--- config.mk ---
export PLATFORM = ihp-sg13g2
export DESIGN_NAME = vga_sync_ctrl
export DESIGN_NICKNAME = d
export VERILOG_FILES = /design/src/rtl/vga_timing_pkg.sv /design/src/rtl/sync_axis_cnt.sv /design/src/rtl/vga_sync_ctrl.sv
export SDC_FILE = /design/constraint.sdc
export NUM_CORES = 1
export LEC_CHECK = 0
export BUFFER_PORTS_ARGS = -buffer_cell sg13g2_buf_2
export CAP_MARGIN = 25
export CORE_ASPECT_RATIO = 0.75
export CORE_MARGIN = 20
export CORE_UTILIZATION = 53
export DETAILED_ROUTE_END_ITERATION = 10
export PLACE_DENSITY = 0.78
export SYNTH_ARGS = -nofsm -noshare
export SYNTH_HDL_FRONTEND = slang
export SYNTH_SLANG_ARGS = --single-unit
--- constraint.sdc ---
create_clock -name CLK_NX -period 2.6 [get_ports CLK_NX]
set_input_delay 0.26 -clock CLK_NX [delete_from_list [all_inputs] [get_ports CLK_NX]]
set_output_delay 0.26 -clock CLK_NX [all_outputs]
set_load 0.1 [all_outputs]
--- src/rtl/vga_timing_pkg.sv ---
// Shared 640x480@60 Hz timing constants and the coordinate type used by the
// sync counters and the pixel logic downstream.
package vga_timing_pkg;

  localparam int H_VIS  = 640;
  localparam int H_FP   = 16;
  localparam int H_SYNC = 96;
  localparam int H_BP   = 48;
  localparam int V_VIS  = 480;
  localparam int V_FP   = 10;
  localparam int V_SYNC = 2;
  localparam int V_BP   = 33;

  localparam int H_TOTAL = H_VIS + H_FP + H_SYNC + H_BP;
  localparam int V_TOTAL = V_VIS + V_FP + V_SYNC + V_BP;

  localparam int H_SYNC_START = H_VIS + H_FP;
  localparam int H_SYNC_END   = H_SYNC_START + H_SYNC;
  localparam int V_SYNC_START = V_VIS + V_FP;
  localparam int V_SYNC_END   = V_SYNC_START + V_SYNC;

  localparam int BLINK_FRAMES = 15;

  typedef logic [9:0] coord_t;

endpackage

--- src/rtl/sync_axis_cnt.sv ---
// One timing axis: wrapping position counter with registered sync and
// visible decodes that always describe the count being loaded.
module sync_axis_cnt
  import vga_timing_pkg::*;
#(
  parameter int VIS  = H_VIS,
  parameter int FP   = H_FP,
  parameter int SYNC = H_SYNC,
  parameter int BP   = H_BP
) (
  input  logic   CLK_NX,
  input  logic   reset,
  input  logic   en,
  output logic   wrap,
  output coord_t count,
  output logic   sync,
  output logic   visible
);

  localparam coord_t LAST       = coord_t'(VIS + FP + SYNC + BP - 1);
  localparam coord_t SYNC_START = coord_t'(VIS + FP);
  localparam coord_t SYNC_END   = coord_t'(VIS + FP + SYNC);
  localparam coord_t VIS_END    = coord_t'(VIS);

  coord_t count_reg;
  coord_t count_next;
  logic   sync_reg;
  logic   visible_reg;

  // wrap means "the next enabled step returns to zero"; the other axis and
  // the frame logic qualify it with their own enable.
  assign wrap       = (count_reg == LAST);
  assign count_next = wrap ? '0 : count_reg + coord_t'(1);

  always_ff @(posedge CLK_NX) begin
    if (reset) begin
      count_reg   <= '0;
      sync_reg    <= 1'b1;
      visible_reg <= 1'b1;
    end else if (en) begin
      count_reg   <= count_next;
      sync_reg    <= !((count_next >= SYNC_START) && (count_next < SYNC_END));
      visible_reg <= (count_next < VIS_END);
    end
  end

  assign count   = count_reg;
  assign sync    = sync_reg;
  assign visible = visible_reg;

endmodule

--- src/rtl/vga_sync_ctrl.sv ---
// VGA raster sequencer: horizontal and vertical axis counters advanced by the
// pixel strobe, plus a frame counter that derives the alarm blink phase.
module vga_sync_ctrl
  import vga_timing_pkg::*;
#(
  parameter int H_VIS        = vga_timing_pkg::H_VIS,
  parameter int H_FP         = vga_timing_pkg::H_FP,
  parameter int H_SYNC       = vga_timing_pkg::H_SYNC,
  parameter int H_BP         = vga_timing_pkg::H_BP,
  parameter int V_VIS        = vga_timing_pkg::V_VIS,
  parameter int V_FP         = vga_timing_pkg::V_FP,
  parameter int V_SYNC       = vga_timing_pkg::V_SYNC,
  parameter int V_BP         = vga_timing_pkg::V_BP,
  parameter int BLINK_FRAMES = vga_timing_pkg::BLINK_FRAMES
) (
  input  logic   CLK_NX,
  input  logic   reset,
  input  logic   pix_en,
  input  logic   blink_en,
  output logic   hsync,
  output logic   vsync,
  output logic   video_on,
  output coord_t pixel_x,
  output coord_t pixel_y,
  output logic   frame_tick,
  output logic   blink
);

  localparam logic [3:0] BLINK_LAST = 4'(BLINK_FRAMES - 1);

  logic h_wrap, v_wrap, v_en, frame_wrap;
  logic h_vis, v_vis;

  logic [3:0] frame_cnt_reg;
  logic       phase_reg;
  logic       frame_tick_reg;

  sync_axis_cnt #(.VIS(H_VIS), .FP(H_FP), .SYNC(H_SYNC), .BP(H_BP)) u_h_axis (
    .CLK_NX  (CLK_NX),
    .reset   (reset),
    .en      (pix_en),
    .wrap    (h_wrap),
    .count   (pixel_x),
    .sync    (hsync),
    .visible (h_vis)
  );

  assign v_en = pix_en & h_wrap;

  sync_axis_cnt #(.VIS(V_VIS), .FP(V_FP), .SYNC(V_SYNC), .BP(V_BP)) u_v_axis (
    .CLK_NX  (CLK_NX),
    .reset   (reset),
    .en      (v_en),
    .wrap    (v_wrap),
    .count   (pixel_y),
    .sync    (vsync),
    .visible (v_vis)
  );

  assign frame_wrap = v_en & v_wrap;

  // frame_tick is registered from the same qualified wrap that zeroes both
  // counters, so it lands on the edge that shows (0,0).
  always_ff @(posedge CLK_NX) begin
    if (reset) begin
      frame_cnt_reg  <= '0;
      phase_reg      <= 1'b0;
      frame_tick_reg <= 1'b0;
    end else begin
      frame_tick_reg <= frame_wrap;
      if (frame_wrap) begin
        if (frame_cnt_reg == BLINK_LAST) begin
          frame_cnt_reg <= '0;
          phase_reg     <= ~phase_reg;
        end else begin
          frame_cnt_reg <= frame_cnt_reg + 4'd1;
        end
      end
    end
  end

  assign video_on   = h_vis & v_vis;
  assign frame_tick = frame_tick_reg;
  assign blink      = phase_reg | ~blink_en;

endmodule

==> impl_metrics.env, run 1 <==
export IMPL_path_class="reg2reg"
export IMPL_grt_pass1_wl_um=8690
export IMPL_ios=29
export IMPL_cap_violations=0
export IMPL_pwr_share_clk_pct=26.4
export IMPL_swShare_pct=16.1
export IMPL_die_height_um=106
export IMPL_status="finished, final reports clean"
export IMPL_antenna_cells=0
export IMPL_finalSetupViolations=0
export IMPL_syn_inst=195
export IMPL_cp_common_cell="buf_1"
export IMPL_cts_hold_fix_buffers=0
export IMPL_critPathCaptureType="flop"
export IMPL_area_delta_synth_final_pct=18.8
export IMPL_die_x_um=128
export IMPL_drtIter0Drc=53
export IMPL_antenna_left=0
export IMPL_cts_buffer_depth=2
export IMPL_path_cells="nand3b_1 -> nor4_2 -> buf_1 -> buf_1 -> inv_1 -> nor4_1 -> o21ai_1"
export IMPL_overflow=0
export IMPL_grt_max_degree=9
export IMPL_grt_pass1_vias=1513
export IMPL_nets=269
export IMPL_syn_area_mm2=0.00311
export IMPL_nFillCells=271
export IMPL_drt_first_pass_iters=4
export IMPL_max_freq_mhz=661
export IMPL_seqCellArea_mm2=0.00147
export IMPL_vias=1460
export IMPL_antenna_found_initial=0
export IMPL_drv_slew=0
export IMPL_setup_worst_path_start_class="flop"
export IMPL_cpMaxStageDelayCell="dfrbpq_1"
export IMPL_drive_gt1_share_pct=14.3
export IMPL_power_frac_comb_pct=4.5
export IMPL_slew_headroom_pct=89.0
export IMPL_track_usage_pct=5.75
export IMPL_ys_types=27
export IMPL_p_switching_mw=0.145
export IMPL_ys_seq_area_share_pct=47.2
export IMPL_hpwl_um=4010
export IMPL_min_period_ps=1510
export IMPL_cts_sinks=30
export IMPL_drc_errors=0
export IMPL_ir_worst_vdd_mv=1.48
export IMPL_power_density_mw_per_mm2=244
export IMPL_start_util_pct=58.6
export IMPL_row_count=16
export IMPL_ys_flop_type="dfrbpq_1"
export IMPL_cts_made_buffers=9
export IMPL_dieArea_mm2=0.0137
export IMPL_drv_fanout=0
export IMPL_r2r_end="u_v_axis.sync$_SDFFE_PP1P_"
export IMPL_well_tap_count=0
export IMPL_cts_repair_resized=0
export IMPL_finalNonFillerCells=265
export IMPL_rsz0062_at_grt="false"
export IMPL_post_route_cell_area_mm2=0.00370
export IMPL_cts_reportedPaths_clkPinSlew_ps=40
export IMPL_port_buffers=28
export IMPL_min_delay_path_class="in2reg"
export IMPL_fin_skew_ps=3.07
export IMPL_wl_per_cell_um=19.9
export IMPL_clock_latency_ps=220
export IMPL_cts_root_buf="buf_4"
export IMPL_cts_tree="done"
export IMPL_worstMarginPinSlew_ps=276
export IMPL_gp_congestion=0.492
export IMPL_multi_input_area_mm2=0.00150
export IMPL_path_max_fanout=8
export IMPL_routed_via_density=5.51
export IMPL_placed_cells=254
export IMPL_post_cts_setup_buffers=0
export IMPL_fin_crit_sh_pct=58.2
export IMPL_setup_tns_ps=0
export IMPL_ff2ff_setup_slack_ps=1090
export IMPL_place_area_mm2=0.00356
export IMPL_crit_end="u_v_axis.sync$_SDFFE_PP1P_"
export IMPL_cp_slowest_stage_delay_ps=230
export IMPL_crit_path_start="u_h_axis.count[7]$_SDFFE_PP0P_"
export IMPL_synth_seq_cells=30
export IMPL_seqPwrFrac_pct=69.1
export IMPL_reg2reg_depth=7
export IMPL_cts_max_level=3
export IMPL_core_mm2=0.00531
export IMPL_p_int_mw=0.757
export IMPL_cellLeakagePower_nw=114
export IMPL_required_ps=2700
export IMPL_power_total_mw=0.902
export IMPL_wirelength_um=5260
export IMPL_arrival_ps=1610
export IMPL_yosys_warnings=1
export IMPL_rr_startpoint="u_h_axis.count[7]$_SDFFE_PP0P_"
export IMPL_avgSynthCellArea_um2=16.0
export IMPL_final_hold_violation_count=0
[cells in the final DEF (no fill, tap or decap), types with 6 or more instances in the layout]
master    Yosys  final
and4_1        6      6
tiehi         1     30
buf_4         0      9
xor2_1       12     12
nand3_1       6      6
dfrbpq_1     30     30
nand2_1      12     12
buf_1         7     12
buf_2         1     28
nand4_1      15     15
xnor2_1       6      6
nor3_1        6      6
inv_1         6      8
and2_1       10     10
a21oi_1      14     14
nor2_1       27     27
o21ai_1      10     10
[synth_stat cells (2+ instances only)]
cell type,n,share of area [%]
a21o_1,4,1.6
a21oi_1,14,4.1
and2_1,10,2.9
and4_1,6,2.8
buf_1,7,1.6
buf_8,2,1.5
dfrbpq_1,30,47
inv_1,6,1.0
mux2_1,2,1.2
nand2_1,12,2.8
nand2b_1,3,0.87
nand3_1,6,1.7
nand3b_1,2,0.82
nand4_1,15,5.2
nor2_1,27,6.3
nor2b_1,5,1.5
nor3_1,6,1.7
nor4_1,3,1.0
o21ai_1,10,2.9
or2_1,2,0.58
xnor2_1,6,2.8
xor2_1,12,5.6
[how the worst min path moves through the flow]
stage	depth (start not counted)	start	slack [ps]	endpoint
final	2	reset	230	u_h_axis.count[8]$_SDFFE_PP0P_
after global routing	2	reset	230	u_h_axis.count[8]$_SDFFE_PP0P_
after CTS	2	reset	220	u_h_axis.count[8]$_SDFFE_PP0P_
after detailed placement	2	u_v_axis.visible$_SDFFE_PP1P_	320	u_v_axis.visible$_SDFFE_PP1P_
after global placement	2	frame_cnt_reg[2]$_SDFFE_PP0P_	320	frame_cnt_reg[2]$_SDFFE_PP0P_
after floorplan	2	u_v_axis.visible$_SDFFE_PP1P_	300	u_v_axis.visible$_SDFFE_PP1P_
[cells by family (layout without fill, tap and decap cells)]
group | Yosys count | count (layout) | share of synthesized area, %
buffers and inverters | 16 | 57 | 4.49
AND/OR/NAND/NOR | 100 | 100 | 29.9
other | 1 | 30 | 0.233
multiplexers | 2 | 2 | 1.17
AO/OA/AOI/OAI | 28 | 28 | 8.63
flip-flops | 30 | 30 | 47.2
XOR/XNOR | 18 | 18 | 8.40
[worst max-delay path: cells and delay by family (launching register included)]
kind            cells  cell delay, ps
buf+inv             3             470
simple gates        3             600
compound gates      1              70
flops               1             230
[power groups by stage]
stage / Sequential (mW) / Clock [mW] / Combinational (mW)
6_report: 0.623 / 0.238 / 0.0403
5_1_grt: 0.623 / 0.266 / 0.0439
4_1_cts: 0.623 / 0.249 / 0.0399
3_5_place_dp: 0.630 / 0 / 0.0398
3_3_place_gp: 0.630 / 0 / 0.0397
2_1_floorplan: 0.639 / 0 / 0.0239
[routing by layer]
metal / global-route usage (%) / share of wire (%) / vias up / routed length [um]
Metal1: - / - / 806 / -
Metal2: 14.4 / 53 / 633 / 2800
Metal3: 9.23 / 45 / 21 / 2380
Metal4: 0 / 1.4 / 0 / 76
Metal5: 0 / 0 / - / 0
[cell type report]
type	instances	share of cell area (%)
clock inverters	2	0.294
repair buffers	40	9.22
clock buffers	9	3.53
inverters	6	0.883
tie cells	30	5.89
flip-flops and latches	30	39.7
multi-input cells	148	40.4
[per-stage QoR]
step,setup WS (ps),util [%],hold WS [ps]
finish,1090,69.6,231
global route,939,69.6,229
floorplan,998,-,299
global placement,1120,66.9,325
detailed placement,1080,66.9,315
CTS,1090,69.6,222
(Power assumes the default switching activity.)
==> run 2: changes to the inputs <==
--- a/config.mk
+++ b/config.mk
@@ -9,7 +9,7 @@
 export CAP_MARGIN = 25
 export CORE_ASPECT_RATIO = 0.75
 export CORE_MARGIN = 20
-export CORE_UTILIZATION = 53
+export CORE_UTILIZATION = 51
 export DETAILED_ROUTE_END_ITERATION = 10
 export PLACE_DENSITY = 0.78
 export SYNTH_ARGS = -nofsm -noshare
==> constraint.sdc (replaced) <==
create_clock -name CLK_NX -period 1.3 [get_ports CLK_NX]
set_input_delay 0.13 -clock CLK_NX [delete_from_list [all_inputs] [get_ports CLK_NX]]
set_output_delay 0.13 -clock CLK_NX [all_outputs]
set_load 0.1 [all_outputs]
==> run 2 against run 1 <==
- sequential power grew 100%
- flip-flop and latch count did not move
- via count rose by 11%
- critical path type unchanged
- critical path depth shrank 1
- fmax is 22% higher
- register-to-register slack worse by 1000 ps
==> impl_metrics.env, run 2 (synthesis gave the netlist of run 1 again) <==
export IMPL_finalSetupViolations=0
export IMPL_cp_buffers_inverters=1
export IMPL_start_util_pct=53.9
export IMPL_slew_headroom_pct=84.4
export IMPL_wl_per_cell_um=21.2
export IMPL_cts_buffer_depth=2
export IMPL_gp_congestion=0.493
export IMPL_row_count=17
export IMPL_setup_tns_ps=0
export IMPL_path_max_fanout=5
export IMPL_die_x_um=130
export IMPL_antenna_found_initial=0
export IMPL_final_hold_violation_count=0
export IMPL_crit_family="simple AND/OR/NAND/NOR gates"
export IMPL_antenna_cells=0
export IMPL_reg2reg_depth=6
export IMPL_ios=29
export IMPL_vias=1622
export IMPL_drive_gt1_share_pct=22.0
export IMPL_cts_made_buffers=9
export IMPL_cp_common_cell="and4_1"
export IMPL_drt_first_pass_iters=4
export IMPL_multi_input_area_mm2=0.00151
export IMPL_finalNonFillerCells=286
export IMPL_metal2Wirelength_um=3180
export IMPL_layout_common_cells="31 x buf_1, 30 x tiehi, 30 x buf_2"
export IMPL_overflow=0
export IMPL_cellLeakagePower_nw=136
export IMPL_worstMarginPinSlew_ps=391
export IMPL_hold_end="u_h_axis.count[8]$_SDFFE_PP0P_"
export IMPL_nFillCells=291
export IMPL_cts_reportedPaths_clkPinSlew_ps=40
export IMPL_post_route_cell_area_mm2=0.00391
export IMPL_clock_latency_ps=230
export IMPL_min_period_ps=1230
export IMPL_path_cells="buf_1 -> and4_1 -> and2_1 -> nand4_1 -> and4_1 -> o21ai_1"
export IMPL_drv_fanout=0
export IMPL_grt_pass1_wl_um=9260
export IMPL_seqCellArea_mm2=0.00151
export IMPL_antenna_left=0
export IMPL_cts_sinks=30
export IMPL_mostFrequentLayoutCell="buf_1"
export IMPL_drv_slew=0
export IMPL_dieArea_mm2=0.0140
export IMPL_track_usage_pct=6.04
export IMPL_min_delay_path_class="in2reg"
export IMPL_cap_violations=0
export IMPL_r2r_end="u_h_axis.visible$_SDFFE_PP1P_"
export IMPL_place_area_mm2=0.00364
export IMPL_routed_via_density=5.67
export IMPL_drc_errors=0
export IMPL_core_mm2=0.00577
export IMPL_cts_tree="done"
export IMPL_power_density_mw_per_mm2=482
export IMPL_cp_slowest_stage_delay_ps=230
export IMPL_hpwl_um=4340
export IMPL_min_from="reset"
export IMPL_path_class="reg2reg"
export IMPL_rr_startpoint="u_h_axis.count[4]$_SDFFE_PP0P_"
export IMPL_cts_hold_fix_buffers=0
export IMPL_whs_path_depth=2
export IMPL_ff2ff_setup_slack_ps=70
export IMPL_grt_max_degree=9
export IMPL_cts_root_buf="buf_4"
export IMPL_cts_max_level=3
export IMPL_setup_worst_path_start_class="flop"
export IMPL_ir_worst_vdd_mv=7.31
export IMPL_arrival_ps=1330
export IMPL_placed_cells=258
export IMPL_die_height_um=108
export IMPL_wirelength_um=6050
export IMPL_status="finished, final reports clean"
export IMPL_well_tap_count=0
export IMPL_cpMaxStageDelayCell="and4_1"
export IMPL_fin_crit_sh_pct=95.0
export IMPL_required_ps=1390
export IMPL_area_delta_synth_final_pct=25.5
export IMPL_drtIter0Drc=80
export IMPL_port_buffers=28
export IMPL_max_freq_mhz=810
export IMPL_wl_metal3_um=2580
export IMPL_fin_skew_ps=9.68
export IMPL_wl_metal4_um=297
export IMPL_grt_pass1_vias=1570
export IMPL_nets=285
export IMPL_critPathCaptureType="flop"
## run 2: cell count changes in the layout (fill, tap and decap cells not counted), moves of 2 or more
cell	delta
dfrbpq_1	-20
dfrbpq_2	+20
buf_1	+19
buf_2	+2
## run 2: area by class of cell
cell class | count | area share [%]
Multi-Input combinational cell | 148 | 38.7
Clock buffer | 14 | 4.27
Tie cell | 30 | 5.57
Clock inverter | 2 | 0.279
Sequential cell | 30 | 38.6
Inverter | 6 | 0.836
Timing Repair Buffer | 56 | 11.8
## run 2: power by group
group | switching, mW | total, mW | internal (mW)
sequential | 0.00573 | 1.25 | 1.24
combinational | 0.0680 | 0.0882 | 0.0202
clock | 0.246 | 0.547 | 0.301
## run 2: repair_timing
action,CTS,global route
gates resized for setup,0,2
setup buffers,0,12
endpoints found under the setup margin,0,7
## run 2: layer usage
layer   GRT usage [%]  vias up  share of wire [%]
Metal5              0        -                  0
Metal3           9.67       52                 43
Metal4              0        0                4.9
Metal1              -      847                  -
Metal2           15.5      723                 53
## run 2: worst max-delay path by stage
| stage | startpoint | endpoint | depth (start not counted) |
|---|---|---|---|
| 5_1_grt | u_h_axis.count[2]$_SDFFE_PP0P_ | u_v_axis.count[7]$_SDFFE_PP0P_ | 6 |
| 4_1_cts | u_h_axis.count[6]$_SDFFE_PP0P_ | u_v_axis.count[2]$_SDFFE_PP0P_ | 6 |
| 3_5_place_dp | u_h_axis.count[6]$_SDFFE_PP0P_ | u_v_axis.count[2]$_SDFFE_PP0P_ | 6 |
| 3_3_place_gp | u_h_axis.count[7]$_SDFFE_PP0P_ | u_v_axis.count[4]$_SDFFE_PP0P_ | 6 |
| 2_1_floorplan | u_h_axis.count[1]$_SDFFE_PP0P_ | phase_reg$_SDFFE_PP0P_ | 6 |
| 6_report | u_h_axis.count[4]$_SDFFE_PP0P_ | u_h_axis.visible$_SDFFE_PP1P_ | 6 |
## run 2: per-stage QoR
stage | utilization (%) | worst slack [ps] | hold WS (ps) | total power, mW
2_1_floorplan | - | -56.0 | 245 | 1.33
3_3_place_gp | 63.1 | 115 | 318 | 1.34
3_5_place_dp | 63.1 | 61.8 | 326 | 1.35
4_1_cts | 66.2 | 48.7 | 88.6 | 1.89
5_1_grt | 67.7 | -9.98 | 93.1 | 1.95
6_report | 67.7 | 65.1 | 101 | 1.88
## run 2: worst reg2reg max path, delay by kind of cell, from the launching register on
kind	cells	stage delay, ps
AO/OA/AOI/OAI	1	90
buffers and inverters	1	100
flip-flops	1	210
AND/OR/NAND/NOR	4	720
